[src/rtl/fifo_spram_2bank_if.sv]
// ----------------------------------------------------------------------------
// fifo_spram_2bank_if
// Streaming handshake bundle for fifo_spram_2bank.
//   in_data / in_valid / in_ready    : producer -> FIFO push channel
//   out_data / out_valid / out_ready : FIFO -> consumer pop channel
// Modports:
//   master : the side that talks to the FIFO (drives pushes, accepts pops)
//   slave  : the FIFO itself
// ----------------------------------------------------------------------------
interface fifo_spram_2bank_if #(
  parameter int DATA_WIDTH = 8
);
  logic [DATA_WIDTH-1:0] in_data;
  logic                  in_valid;
  logic                  in_ready;
  logic [DATA_WIDTH-1:0] out_data;
  logic                  out_valid;
  logic                  out_ready;

  modport master (
    output in_data, in_valid, out_ready,
    input  in_ready, out_data, out_valid
  );

  modport slave (
    input  in_data, in_valid, out_ready,
    output in_ready, out_data, out_valid
  );
endinterface

[src/rtl/fifo_spram_2bank.sv]
// ----------------------------------------------------------------------------
// fifo_spram_2bank
// Valid/ready FIFO built from two single-port RAM banks (even addresses in
// bank 0, odd in bank 1). A 2-entry prefetch buffer feeds the output, and a
// bypass path lets words go straight into that buffer while the RAM is empty.
// Ports:
//   clk          : clock
//   rst_n        : asynchronous active-low reset
//   flush        : synchronous clear of all contents
//   bus          : push/pop handshake bundle (slave modport)
//   count        : words held (RAM + in-flight read + prefetch buffer)
//   almost_full  : count >= AFULL_THRESH
//   almost_empty : count <= AEMPTY_THRESH
// ----------------------------------------------------------------------------
module fifo_spram_2bank #(
  parameter int DATA_WIDTH    = 8,
  parameter int FIFO_DEPTH    = 16,
  parameter int AFULL_THRESH  = FIFO_DEPTH - 2,
  parameter int AEMPTY_THRESH = 2,
  parameter int BANK_AW       = $clog2(FIFO_DEPTH / 2),
  parameter int CNT_W         = $clog2(FIFO_DEPTH + 1)
) (
  input  logic                  clk,
  input  logic                  rst_n,
  input  logic                  flush,
  fifo_spram_2bank_if.slave     bus,
  output logic [CNT_W-1:0]      count,
  output logic                  almost_full,
  output logic                  almost_empty
);

  localparam int PTR_W      = BANK_AW + 1;
  localparam int BANK_DEPTH = FIFO_DEPTH / 2;
  localparam logic [CNT_W-1:0] DEPTH_C  = CNT_W'(FIFO_DEPTH);
  localparam logic [CNT_W-1:0] AFULL_C  = CNT_W'(AFULL_THRESH);
  localparam logic [CNT_W-1:0] AEMPTY_C = CNT_W'(AEMPTY_THRESH);

  // Registered state
  logic [PTR_W-1:0]      wr_ptr_reg,   wr_ptr_next;
  logic [PTR_W-1:0]      rd_ptr_reg,   rd_ptr_next;
  logic [CNT_W-1:0]      ram_cnt_reg,  ram_cnt_next;
  logic [CNT_W-1:0]      count_reg,    count_next;
  logic [1:0]            obuf_cnt_reg, obuf_cnt_next;
  logic [DATA_WIDTH-1:0] obuf0_reg,    obuf0_next;   // head of the buffer
  logic [DATA_WIDTH-1:0] obuf1_reg,    obuf1_next;
  logic                  inflight_reg, inflight_next;
  logic                  rd_bank_reg,  rd_bank_next; // bank the in-flight read came from

  // Per-cycle decisions
  logic                  in_ready_w;
  logic                  push;
  logic                  pop;
  logic [1:0]            obuf_after_pop;
  logic                  bypass_ok;
  logic                  byp_wr;
  logic                  ram_wr;
  logic                  rd_want;
  logic                  bank_conflict;
  logic                  ram_rd;
  logic                  ld_en;
  logic [DATA_WIDTH-1:0] ld_data;
  logic [DATA_WIDTH-1:0] ram_q;

  // Flags depend only on registered count (and flush for in_ready).
  assign in_ready_w    = (count_reg < DEPTH_C) & ~flush;
  assign bus.in_ready  = in_ready_w;
  assign bus.out_valid = (obuf_cnt_reg != 2'd0);
  assign bus.out_data  = obuf0_reg;
  assign count         = count_reg;
  assign almost_full   = (count_reg >= AFULL_C);
  assign almost_empty  = (count_reg <= AEMPTY_C);

  // --------------------------------------------------------------------------
  // RAM banks: one access per bank per cycle, registered read. Contents are
  // never cleared; the counters alone say which words are live.
  // --------------------------------------------------------------------------
  genvar gi;
  generate
    for (gi = 0; gi < 2; gi++) begin : g_bank
      logic [DATA_WIDTH-1:0] mem [BANK_DEPTH];
      logic [DATA_WIDTH-1:0] q_reg;
      logic                  we;
      logic                  re;
      logic [BANK_AW-1:0]    addr;

      // bank_conflict guarantees we and re are never both set here.
      assign we   = ram_wr & (wr_ptr_reg[0] == 1'(gi));
      assign re   = ram_rd & (rd_ptr_reg[0] == 1'(gi));
      assign addr = we ? wr_ptr_reg[PTR_W-1:1] : rd_ptr_reg[PTR_W-1:1];

      always_ff @(posedge clk) begin
        if (we) begin
          mem[addr] <= bus.in_data;
        end else if (re) begin
          q_reg <= mem[addr];
        end
      end
    end
  endgenerate

  assign ram_q = rd_bank_reg ? g_bank[1].q_reg : g_bank[0].q_reg;

  // --------------------------------------------------------------------------
  // Datapath control
  // --------------------------------------------------------------------------
  always_comb begin
    push           = bus.in_valid & in_ready_w;
    pop            = (obuf_cnt_reg != 2'd0) & bus.out_ready & ~flush;
    obuf_after_pop = obuf_cnt_reg - {1'b0, pop};

    // Bypass only when nothing older sits in RAM or in the read pipe, so a
    // bypassed word can never overtake RAM-resident data.
    bypass_ok = (ram_cnt_reg == '0) & ~inflight_reg & (obuf_after_pop != 2'd2);
    byp_wr    = push & bypass_ok;
    ram_wr    = push & ~bypass_ok;

    // Prefetch only if the returning word is guaranteed a buffer slot.
    rd_want = ~flush & (ram_cnt_reg != '0) &
              ((obuf_after_pop + {1'b0, inflight_reg}) < 2'd2);

    // Write wins a same-bank clash. The write moves wr_ptr to the other bank,
    // so the deferred read cannot clash again on the following cycle.
    bank_conflict = rd_want & ram_wr & (wr_ptr_reg[0] == rd_ptr_reg[0]);
    ram_rd        = rd_want & ~bank_conflict;

    // At most one buffer load per cycle: a bypass needs inflight==0.
    ld_en   = inflight_reg | byp_wr;
    ld_data = inflight_reg ? ram_q : bus.in_data;

    obuf0_next = pop ? obuf1_reg : obuf0_reg;
    obuf1_next = obuf1_reg;
    if (ld_en) begin
      if (obuf_after_pop == 2'd0) begin
        obuf0_next = ld_data;
      end else begin
        obuf1_next = ld_data;
      end
    end
    obuf_cnt_next = obuf_after_pop + {1'b0, ld_en};

    inflight_next = ram_rd;
    rd_bank_next  = ram_rd ? rd_ptr_reg[0] : rd_bank_reg;
    wr_ptr_next   = wr_ptr_reg + PTR_W'(ram_wr);
    rd_ptr_next   = rd_ptr_reg + PTR_W'(ram_rd);
    ram_cnt_next  = ram_cnt_reg + CNT_W'(ram_wr) - CNT_W'(ram_rd);
    count_next    = count_reg + CNT_W'(push) - CNT_W'(pop);
  end

  always_ff @(posedge clk or negedge rst_n) begin
    if (!rst_n) begin
      wr_ptr_reg   <= '0;
      rd_ptr_reg   <= '0;
      ram_cnt_reg  <= '0;
      count_reg    <= '0;
      obuf_cnt_reg <= '0;
      obuf0_reg    <= '0;
      obuf1_reg    <= '0;
      inflight_reg <= 1'b0;
      rd_bank_reg  <= 1'b0;
    end else if (flush) begin
      // A read returning this cycle is dropped along with everything else.
      wr_ptr_reg   <= '0;
      rd_ptr_reg   <= '0;
      ram_cnt_reg  <= '0;
      count_reg    <= '0;
      obuf_cnt_reg <= '0;
      obuf0_reg    <= '0;
      obuf1_reg    <= '0;
      inflight_reg <= 1'b0;
      rd_bank_reg  <= 1'b0;
    end else begin
      wr_ptr_reg   <= wr_ptr_next;
      rd_ptr_reg   <= rd_ptr_next;
      ram_cnt_reg  <= ram_cnt_next;
      count_reg    <= count_next;
      obuf_cnt_reg <= obuf_cnt_next;
      obuf0_reg    <= obuf0_next;
      obuf1_reg    <= obuf1_next;
      inflight_reg <= inflight_next;
      rd_bank_reg  <= rd_bank_next;
    end
  end

endmodule

[src/flat_wrapper.sv]
// flat-port wrapper written by rule: the top's interface ports become plain ports
module fifo_spram_2bank_flat 
#(
  parameter int DATA_WIDTH    = 8,
  parameter int FIFO_DEPTH    = 16,
  parameter int AFULL_THRESH  = FIFO_DEPTH - 2,
  parameter int AEMPTY_THRESH = 2,
  parameter int BANK_AW       = $clog2(FIFO_DEPTH / 2),
  parameter int CNT_W         = $clog2(FIFO_DEPTH + 1)
)
  (clk, rst_n, flush, count, almost_full, almost_empty, bus_in_data, bus_in_valid, bus_out_ready, bus_in_ready, bus_out_data, bus_out_valid);
  fifo_spram_2bank_if #(.DATA_WIDTH(DATA_WIDTH)) bus_i ();
  input  logic clk;
  input  logic rst_n;
  input  logic flush;
  output logic [CNT_W-1:0] count;
  output logic almost_full;
  output logic almost_empty;
  input wire logic [$bits(bus_i.in_data)-1:0] bus_in_data;
  input wire logic [$bits(bus_i.in_valid)-1:0] bus_in_valid;
  input wire logic [$bits(bus_i.out_ready)-1:0] bus_out_ready;
  output wire logic [$bits(bus_i.in_ready)-1:0] bus_in_ready;
  output wire logic [$bits(bus_i.out_data)-1:0] bus_out_data;
  output wire logic [$bits(bus_i.out_valid)-1:0] bus_out_valid;
  assign bus_i.in_data = bus_in_data;
  assign bus_i.in_valid = bus_in_valid;
  assign bus_i.out_ready = bus_out_ready;
  assign bus_in_ready = bus_i.in_ready;
  assign bus_out_data = bus_i.out_data;
  assign bus_out_valid = bus_i.out_valid;
  fifo_spram_2bank #(.DATA_WIDTH(DATA_WIDTH), .FIFO_DEPTH(FIFO_DEPTH), .AFULL_THRESH(AFULL_THRESH), .AEMPTY_THRESH(AEMPTY_THRESH), .BANK_AW(BANK_AW), .CNT_W(CNT_W)) u_core (.clk(clk), .rst_n(rst_n), .flush(flush), .bus(bus_i), .count(count), .almost_full(almost_full), .almost_empty(almost_empty));
endmodule
[config.mk]
export PLATFORM = asap7
export DESIGN_NAME = fifo_spram_2bank_flat
export DESIGN_NICKNAME = d
export VERILOG_FILES = /design/src/rtl/fifo_spram_2bank_if.sv /design/src/rtl/fifo_spram_2bank.sv /design/src/flat_wrapper.sv
export SDC_FILE = /design/constraint.sdc
export NUM_CORES = 1
export LEC_CHECK = 0
export BUFFER_PORTS_ARGS = -buffer_cell BUFx2_ASAP7_75t_R
export CORE_UTILIZATION = 45
export CORNER = BC
export CTS_CLUSTER_SIZE = 30
export DETAILED_ROUTE_END_ITERATION = 10
export MAX_ROUTING_LAYER = M5
export PLACE_DENSITY_LB_ADDON = 0.08
export SYNTH_ARGS = -nofsm -noshare
export SYNTH_HDL_FRONTEND = slang
export SYNTH_SLANG_ARGS = --single-unit
export TNS_END_PERCENT = 5
[constraint.sdc]
# times in ps, capacitances in fF
create_clock -name clk -period 720 [get_ports clk]
set_input_delay 144 -clock clk [delete_from_list [all_inputs] [get_ports clk]]
set_output_delay 144 -clock clk [all_outputs]
set_load 3 [all_outputs]
==> results of run 1 <==
worst min path at each step:
| stage | endpoint | slack, ps |
|---|---|---|
| after floorplan | u_core.g_bank[0].mem[7][0] | 40 |
| after global placement | u_core.g_bank[0].mem[7][3] | 41 |
| after detailed placement | u_core.g_bank[0].mem[7][3] | 41 |
| after CTS | u_core.g_bank[0].mem[7][2] | 41 |
| after global routing | u_core.g_bank[0].mem[7][6] | 42 |
| final | u_core.g_bank[0].mem[7][3] | 41 |
report_power, final:
group	switching, mW	internal (mW)	leakage [nW]
sequential	0.0991	0.478	22.9
clock	0.145	0.179	4.62
combinational	0.238	0.253	64.2
synth_stat cells:
master       number  area, um^2
NAND2x2           2       0.292
BUFx4f           14        1.63
BUFx2            36        2.62
OR2x2             5       0.437
AOI211x1         17        2.97
XOR2x2            1       0.160
AND5x1            1       0.117
BUFx3            29        2.54
OA211x2          10        1.17
AO21x1          113        9.89
AND2x2           49        4.29
AO31x2            4       0.933
DFFHQNx1        144        42.0
INVx3             1      0.0729
AOI22x1         128        18.7
BUFx6f           20        2.92
AO21x2            2       0.204
XNOR2x2          15        2.41
FAx1              2       0.408
AND2x4            3       0.437
INVx1            31        1.36
OA21x2           38        3.88
TIEHIx1           1      0.0437
INVx2             2       0.117
AND4x1            4       0.408
OR4x1             6       0.612
OA31x2           19        4.16
AO32x1            1       0.117
NOR2x1          102        8.92
OR3x1            11       0.962
INVx4             1      0.0875
NOR2x2            2       0.292
DFFASRHQNx1      38        14.4
AO211x2           3       0.700
AO33x2           32        4.67
OAI21x1          10        1.17
NAND2x1          71        6.21
AND3x1           25        2.19
AND4x2            1       0.117
AND5x2            1       0.292
AOI21x1           4       0.467
metal layers:
metal	part of all wire, %	vias to the layer above
M1	-	3525
M2	45	5302
M3	49	356
M4	4.7	51
M5	1.4	0
M6	0	0
M7	0	-
through the flow:
| stage | area [um^2] | utilization [%] |
|---|---|---|
| 6_report | 148 | 46.4 |
| 2_1_floorplan | 147 | - |
| 4_1_cts | 148 | 46.4 |
| 3_3_place_gp | 143 | 44.8 |
| 3_5_place_dp | 143 | 44.8 |
| 5_1_grt | 148 | 46.4 |
worst max-delay path, cell delays in order:
cell and delay, ps:
BUFx2 25, INVx2 55, AND4x2 47, OA31x2 38
NOR2x2 53, AOI22x1 31, AO33x2 29, OA31x2 19
cells by family (layout without fill, tap and decap cells):
kind of cell	Yosys count	after routing
DFF	182	182
xor gates and xnor gates	16	16
adders and majority gates	2	2
AOI/OAI and AO/OA	381	381
buffers and inverters	134	94
other	1	38
and+or+nand+nor	283	283
cells in the final DEF, fill, tap and decap left out, types with 2 or more instances in the layout:
cell type    Yosys  layout
AO33x2          32      32
XNOR2x2         15      15
NAND2x2          2       2
AND2x4           3       3
AO21x2           2       2
BUFx10           0      16
BUFx4            0       2
BUFx4f          14       3
OR2x2            5       5
AO21x1         113     113
OA21x2          38      38
DFFHQNx1       144     144
INVx3            1       5
DFFASRHQNx1     38      38
AO211x2          3       3
AND4x1           4       4
INVx2            2       2
OR4x1            6       6
AND3x1          25      25
AOI22x1        128     128
NOR2x1         102     102
INVx1           31      31
NOR2x2           2       2
INVx4            1       2
BUFx2           36      30
OA31x2          19      19
AND2x2          49      49
AOI211x1        17      17
OA211x2         10      10
FAx1             2       2
OAI21x1         10      10
AO31x2           4       4
OR3x1           11      11
AOI21x1          4       4
NAND2x1         71      71
TIEHIx1          1      38
area by class of cell:
cell class	count	area (um^2)	share of cell area, %
well taps	132	3.85	2.60
tie cells	38	1.66	1.12
flip-flops and latches	182	56.4	38.0
clock buffers	24	4.56	3.08
inverters	35	1.63	1.10
repair buffers	29	2.11	1.43
multi-input cells	682	77.5	52.3
clock inverters	6	0.481	0.325
==> summary.txt, run 1 <==
GRT
  – Gr busiest metal: M2
  – Vias in the first global route: 8119
  – Pin count of the biggest net entering global routing: 43
  – Global-route wire length before repair: 4.56 mm
  – M3 usage: 18.1%
  – GRT M4 Usage: 1.88%
  – Total Routing Usage GR: 11.8%
  – Gr ovfl total: 0
  – GR Util M2: 22.4%

Timing
  – RSZ-0062 raised after global routing: false
  – Setup TNS: 0 ps
  – Post-route setup slack: 282 ps
  – Tcrit/Tclk final: 60.9%
  – # setup viols final: 0
  – Rel. slew slack: 35.8%
  – Slew Viols, Final: 0
  – Final hold violation count: 0
  – Slew at the pin closest to its max-slew limit: 205 ps
  – Clock Skew: 5.19 ps
  – Max frequency: 2280 MHz
  – Min cycle time layout: 438 ps
  – Worst hold slack: 41.2 ps

Route
  – Wire per inst: 2.65 um
  – # DRC: 0
  – Via count: 9234
  – WL M3: 1.47 mm
  – Via/cell ratio: 8.19
  – Drt total wl: 2.99 mm
  – M2 wire length: 1.33 mm
  – Drt pass-1 iters: 4
  – M4 wire len: 142 um
  – Iteration-0 DRC Markers: 279
  – Detail Route Antenna Nets: 0

Die
  – FP Rows: 66
  – Core box area: 319 um^2
  – I/O pins: 30
  – Width of the die: 20.0 um
  – Die Y: 20.0 um
  – Die area: 399 um^2
  – Starting Density: 45.5%

Worst setup path
  – Reg2reg setup slack: 355 ps
  – WP data required: 771 ps
  – CP max FO: 42
  – CP endpoint: u_core.g_bank[1].q_reg[3]
  – CP Class: in2reg
  – Setup crit end kind: register
  – R2R Path End: u_core.g_bank[1].q_reg[3]
  – Reg-to-Reg Start: u_core.inflight_reg
  – Crit path launch type: input pin
  – CP arrival: 490 ps
  – Worst r2r path cells: 6
  – Crit path from: flush

Placement
  – Post-DP HPWL: 1.82 mm
  – IO Port Bufs: 29
  – Final GP Congestion: 0.575
  – Inst Count DP: 1098
  – Pre-CTS WS: 229 ps

Clocking
  – Clk buf depth: 2
  – H-tree depth: 4
  – Clock sink total: 182
  – Clk Latency, worst-skew pair: 65 ps
  – Hold_buf cts: 0
  – Clk slew on worst S/H paths: 14 ps
  – TritonCTS clock tree: done
  – CTS buffer count: 17
  – Post-CTS setup buffers: 0
  – Post-cts repair resize count: 0
  – Clock root cell: BUFx4

Cells and area
  – Filler instances: 1609
  – Area delta synth->final: 2.01%
  – Share of layout cells above drive strength 1: 25.1%
  – Total Nets Final: 1000
  – Antenna diode count: 0
  – Max reg flops: 128
  – Non-Filler Instances: 1128

Logic synthesis
  – Largest family of logic cells by synthesized area: compound AO/OA/AOI/OAI gates
  – Compound-cell area share of the yosys netlist: 33.7%
  – Syn Area/Cell: 0.145 um^2
  – Simple-gate share of the synthesized area: 17.6%
  – Xor and xnor area share after synthesis: 1.77%
  – Cell Area, Synth: 145 um^2
  – Adder-cell share of the synthesized area: 0.281%
  – Unique masters post-synth: 41
  – Post-synthesis sequential area ratio: 38.8%
  – Syn Inst Count: 999
  – Synth warn: 1
  – #FFs+latches synth: 182

Job
  – Max Cap Viol: 0

Power and ir drop
  – Leakage: 91.7 nW
  – Power Total: 1.39 mW
  – PwrDens: 9390 nW/um^2
  – Peak supply drop: 0.00238 V

Hold path
  – Worst Hold Launch: u_core.g_bank[0].mem[7][3]
  – Hold Crit Class: reg2reg
  – Hold path depth: 1

Run status
  – Outcome: completed
(Power assumes the default switching activity.)
==> run 2, diff against run 1 <==
Settings changed: ABC_AREA from default to 1.
Clock period 720 ps to 380 ps, I/O delays scaled along.
==> run 2 against run 1 <==
  * Sequential power is 89% higher
  * Critical path depth up 5
  * Global-route usage hardly changed
  * Worst setup slack got worse by 240 ps
  * Clock skew down 1.3 ps
  * Total power grew 120%
  * Hold slack got worse by 11 ps
==> summary.txt, run 2 <==
GRT
  – Total Routing Usage GR: 11.8%
  – Pin count of the biggest net entering global routing: 39
  – Vias in the first global route: 8088
  – Gr ovfl total: 0
  – Global-route wire length before repair: 4.55 mm

Die
  – I/O pins: 30
  – Die area: 401 um^2
  – Starting Density: 45.6%
  – Die Y: 20.0 um
  – Core box area: 320 um^2
  – FP Rows: 66
  – Width of the die: 20.0 um

Logic synthesis
  – #FFs+latches synth: 182
  – Syn Inst Count: 1088
  – Post-synth top flop: DFFHQNx1
  – Count leader, synth: AOI21x1
  – Cell Area, Synth: 146 um^2
  – Cell taking the most area after synthesis: DFFHQNx1
  – Unique masters post-synth: 36
  – Async SR Flop Fraction: 20.9%
  – Synth area leaders: DFFHQNx1, AOI21x1, DFFASRHQNx1
  – Post-synth top cells: AOI21x1, NAND2x1, DFFHQNx1
  – Synth warn: 1
  – Syn Area/Cell: 0.134 um^2
  – Area share of the largest cell type after synthesis: 28.7%
  – Post-synthesis sequential area ratio: 38.6%

Timing
  – Final hold violation count: 0
  – Setup TNS: 0 ps
  – Slew Viols, Final: 0
  – # setup viols final: 0
  – Clock Skew: 3.91 ps
  – RSZ-0062 raised after global routing: false
  – Tcrit/Tclk final: 88.1%
  – Rel. slew slack: 54.9%
  – Min cycle time layout: 335 ps
  – Slew at the pin closest to its max-slew limit: 144 ps
  – Max frequency: 2990 MHz

Worst setup path
  – CP arrival: 390 ps
  – CP max FO: 18
  – Setup crit end kind: register
  – Crit path launch type: register
  – Worst path cell trace: INVx1 -> NAND2x1 -> NAND2x1 -> AOI21x1 -> BUFx3 -> NAND2x1 -> NAND2x1 -> NAND2x2 -> INVx8 -> NOR2x2 -> NAND2x2 -> NAND2x1 -> OA21x2
  – Crit path from: u_core.obuf_cnt_reg[0]
  – Most frequent CP cell: NAND2x1
  – Slowest stage delay, CP: 60 ps
  – WP data required: 435 ps
  – Reg-to-Reg Start: u_core.obuf_cnt_reg[0]
  – CP Class: reg2reg
  – Slowest cell on crit path: DFFASRHQNx1

Clocking
  – H-tree depth: 4
  – Clock sink total: 182
  – Hold_buf cts: 0
  – Clk slew on worst S/H paths: 13 ps
  – Clk Latency, worst-skew pair: 64 ps
  – Clk buf depth: 2
  – Post-CTS setup buffers: 0
  – Clock root cell: BUFx4
  – Post-cts repair resize count: 0
  – TritonCTS clock tree: done
  – CTS buffer count: 17

Route
  – Wire per inst: 2.32 um
  – M4 wire len: 155 um
  – WL M3: 1.38 mm
  – Drt pass-1 iters: 3
  – Via/cell ratio: 7.34
  – Detail Route Antenna Nets: 0
  – Via count: 9327
  – M2 wire length: 1.38 mm
  – # DRC: 0
  – Drt total wl: 2.95 mm
  – Iteration-0 DRC Markers: 169

Cells and area
  – Area delta synth->final: 6.96%
  – Fin area: 156 um^2
  – Most frequent cells in the layout: AOI21x1, NAND2x1, DFFHQNx1, OA21x2, OAI21x1
  – Max reg flops: 128
  – Share of layout cells above drive strength 1: 23.1%
  – Filler instances: 1692
  – Commonest non-fill, non-tap cell in the layout: AOI21x1
  – Total Nets Final: 1140
  – Post-Route Utilization: 48.8%
  – Antenna diode count: 0

Placement
  – Post-DP Area: 150 um^2
  – IO Port Bufs: 29
  – Post-DP HPWL: 2.00 mm
  – Final GP Congestion: 0.609

Power and ir drop
  – Leakage: 97.0 nW
  – PwrDens: 19900 nW/um^2
  – Peak supply drop: 0.00502 V

Job
  – Max Cap Viol: 0

Hold path
  – Hold Crit Class: in2async

Run status
  – Outcome: completed
run 2: cell types whose count changed in the layout (fill, tap and decap cells not counted), sizes merged, moves of 45 or more:
cell   before  now
AND2       52    7
AO21      115   62
AOI21       4  178
AOI22     128    0
NAND2      73  172
OA21       38  109
OAI21      10   93
run 2: layout make-up:
cell class	instances	area [um^2]	area share (%)
clock buffer	26	5.70	3.65
sequential	182	56.4	36.1
multi-input combinational	758	79.4	50.8
timing repair buffer	64	5.76	3.68
tie	38	1.66	1.06
inverter	64	3.02	1.93
clock inverter	6	0.510	0.326
tap	132	3.85	2.46
run 2: layer usage:
layer | vias up | share of wire [%] | track usage (%)
M1 | 3678 | - | -
M2 | 5325 | 47 | 23.8
M3 | 297 | 47 | 16.7
M4 | 27 | 5.3 | 1.89
M5 | 0 | 1.2 | 1.80
M6 | 0 | 0 | -
M7 | - | 0 | -
run 2: worst paths after layout:
path | end | slack, ps | cells past startpoint
worst max-delay path | u_core.g_bank[1].mem[3][6] | 45 | 13
max in group asynchronous | u_core.bus.out_data[1] | 311 | 1
worst min-delay path | u_core.count[3] | 30 | 1
worst min register to register | u_core.g_bank[1].mem[6][4] | 38 | 1
worst max register to register | u_core.g_bank[1].mem[3][6] | 45 | 13
min in group clk | u_core.g_bank[1].mem[6][4] | 38 | 1
run 2: kinds of logic after synthesis:
family | count (synthesis) | share of synthesized area [%]
compound gates | 468 | 35.3
simple gates | 282 | 18.1
flops | 182 | 38.6
buf+inv | 147 | 7.03
xor+xnor | 6 | 0.658
fa+ha+maj | 2 | 0.279
other cells | 1 | 0.0299
run 2: stage by stage:
stage	power [mW]	instances	hold WS, ps	setup WS, ps
detailed placement	2.42	1238	37.6	15.3
CTS	3.12	1270	32.7	53.8
finish	3.11	1270	29.8	45.3
global placement	2.41	1238	37.4	17.7
global route	3.21	1270	29.5	31.3
floorplan	2.25	1125	36.3	23.8
run 2: power by group:
part / internal, mW / total [mW] / switching, mW
Clock: 0.433 / 0.721 / 0.288
Combinational: 0.564 / 1.30 / 0.733
Sequential: 0.953 / 1.09 / 0.142
run 2: worst max-delay path: cells and delay by family, from the launching register on:
| kind | cells | cell delay [ps] |
|---|---|---|
| simple gates | 8 | 146 |
| compound gates | 2 | 38 |
| buf+inv | 3 | 66 |
| flops | 1 | 60 |
==> run 3, diff against run 2 <==
Settings changed: CORE_UTILIZATION 45 to 25, CTS_CLUSTER_SIZE 30 to default.
==> run 3 against run 2 <==
  * Cell count increased by 3.7%
  * Fmax increased by 4.8%
  * Total power increased by 4.8%
  * Routed wire length increased by 18%
  * Count of clock-buffer cells in the layout increased by 3
  * Worst setup slack improved by 15 ps
  * Cell area increased by 1.6%
  * Clock power increased by 19%
  * Global-route usage decreased by 3.4 points
  * Critical endpoint unchanged
  * Highest routed layer unchanged
==> summary.txt, run 3 (same netlist as run 2, synthesis figures left out) <==
Worst setup path
  – Worst path cell trace: INVx1 -> NAND2x1 -> NAND2x1 -> AOI21x1 -> BUFx3 -> NAND2x1 -> NAND2x1 -> NAND2x2 -> INVx8 -> NOR2x2 -> NAND2x2 -> NAND2x1 -> OA21x2
  – CP Class: reg2reg
  – WP data required: 432 ps
  – R2R Path End: u_core.g_bank[1].mem[3][6]
  – Reg2reg setup slack: 61 ps
  – Slowest stage delay, CP: 60 ps
  – Reg-to-Reg Start: u_core.obuf_cnt_reg[0]
  – CP arrival: 372 ps
  – CP max FO: 18
  – Crit path launch type: register
  – Worst r2r path cells: 13
  – Slowest cell on crit path: DFFASRHQNx1
  – Most frequent CP cell: NAND2x1
  – Setup crit end kind: register

Route
  – Iteration-0 DRC Markers: 99
  – M4 wire len: 121 um
  – Via/cell ratio: 7.16
  – Wire per inst: 2.65 um
  – Drt pass-1 iters: 3
  – Drt total wl: 3.49 mm
  – Detail Route Antenna Nets: 0
  – WL M3: 1.61 mm
  – # DRC: 0
  – Top sig layer: M5
  – M2 wire length: 1.71 mm
  – Via count: 9431

Timing
  – # setup viols final: 0
  – Rel. slew slack: 53.4%
  – Clock Skew: 6.00 ps
  – Slew Viols, Final: 0
  – Setup TNS: 0 ps
  – Worst hold slack: 36.5 ps
  – Slew at the pin closest to its max-slew limit: 149 ps
  – Final hold violation count: 0
  – Max frequency: 3130 MHz
  – RSZ-0062 raised after global routing: false
  – Min cycle time layout: 319 ps
  – Tcrit/Tclk final: 84.0%

Placement
  – Post-DP HPWL: 2.34 mm
  – Final GP Congestion: 0.588
  – IO Port Bufs: 29

Die
  – Starting Density: 25.2%
  – Core box area: 580 um^2
  – FP Rows: 89
  – I/O pins: 30
  – Die Y: 26.2 um
  – Die area: 685 um^2
  – Width of the die: 26.2 um

GRT
  – Pin count of the biggest net entering global routing: 39
  – Total Routing Usage GR: 8.36%
  – Gr ovfl total: 0
  – Vias in the first global route: 8571
  – Global-route wire length before repair: 5.26 mm

Power and ir drop
  – PwrDens: 20500 nW/um^2
  – Leakage: 97.7 nW
  – Peak supply drop: 0.00457 V

Clocking
  – CTS buffer count: 17
  – Hold_buf cts: 0
  – Post-CTS setup buffers: 0
  – Clock root cell: BUFx8
  – Clk Latency, worst-skew pair: 64 ps
  – Clk buf depth: 2
  – Clock sink total: 182
  – Clk slew on worst S/H paths: 11 ps
  – TritonCTS clock tree: done
  – H-tree depth: 4
  – Post-cts repair resize count: 0

Cells and area
  – Most frequent cells in the layout: AOI21x1, NAND2x1, DFFHQNx1, OA21x2, OAI21x1
  – Sequential cell area: 56.4 um^2
  – Max reg flops: 128
  – Commonest non-fill, non-tap cell in the layout: AOI21x1
  – Filler instances: 2572
  – Antenna diode count: 0
  – Area delta synth->final: 8.70%
  – Share of layout cells above drive strength 1: 23.2%
  – Area of the multi-input gates: 79.4 um^2
  – Total Nets Final: 1141

Run status
  – Outcome: completed

Hold path
  – Hold Crit Class: in2async

Job
  – Max Cap Viol: 0
==> run 3: stage by stage <==
step | cells | power, mW | cell area (um^2) | utilization (%) | worst slack, ps
floorplan | 1125 | 2.25 | 148 | - | 23.8
global placement | 1285 | 2.44 | 151 | 26.1 | 27.7
detailed placement | 1285 | 2.43 | 151 | 26.1 | 23.6
CTS | 1317 | 3.30 | 159 | 27.4 | 64.2
global route | 1317 | 3.39 | 159 | 27.4 | 42.7
finish | 1317 | 3.26 | 159 | 27.4 | 60.6
==> run 3: worst max-delay path: cells and delay by family, from the launching register on <==
kind | cells | cell delay, ps
compound gates | 2 | 28
flops | 1 | 60
buf+inv | 3 | 64
simple gates | 8 | 144
==> run 3: routing by layer <==
layer / vias to the layer above / GRT usage (%)
M1: 3680 / -
M7: - / -
M2: 5545 / 16.5
M4: 25 / 1.86
M3: 181 / 11.8
M5: 0 / 1.34
M6: 0 / -
==> run 3: final cells by class <==
type | instances | share of cell area [%]
Multi-Input combinational cell | 758 | 50.0
Sequential cell | 182 | 35.5
Clock buffer | 29 | 4.62
Timing Repair Buffer | 65 | 3.50
Tap cell | 178 | 3.27
Inverter | 64 | 1.90
Tie cell | 38 | 1.05
Clock inverter | 3 | 0.174
==> run 3: how the worst max path moves through the flow <==
stage                                      start                         end  slack, ps  cells past startpoint
after floorplan                            flush       u_core.ram_cnt_reg[4]         24                     17
after global placement                     flush        u_core.rd_ptr_reg[1]         28                     12
after detailed placement                   flush  u_core.g_bank[1].mem[3][6]         24                     15
final                     u_core.obuf_cnt_reg[0]  u_core.g_bank[1].mem[3][6]         61                     13
after CTS                 u_core.obuf_cnt_reg[0]  u_core.g_bank[1].mem[3][6]         64                     13
after global routing      u_core.obuf_cnt_reg[0]  u_core.g_bank[1].mem[3][6]         43                     13
==> run 3: power by group <==
group	leakage, nW	total, mW	internal (mW)	switching [mW]
logic	67.5	1.31	0.561	0.747
clock network	7.38	0.860	0.543	0.317
registers	22.8	1.09	0.955	0.137
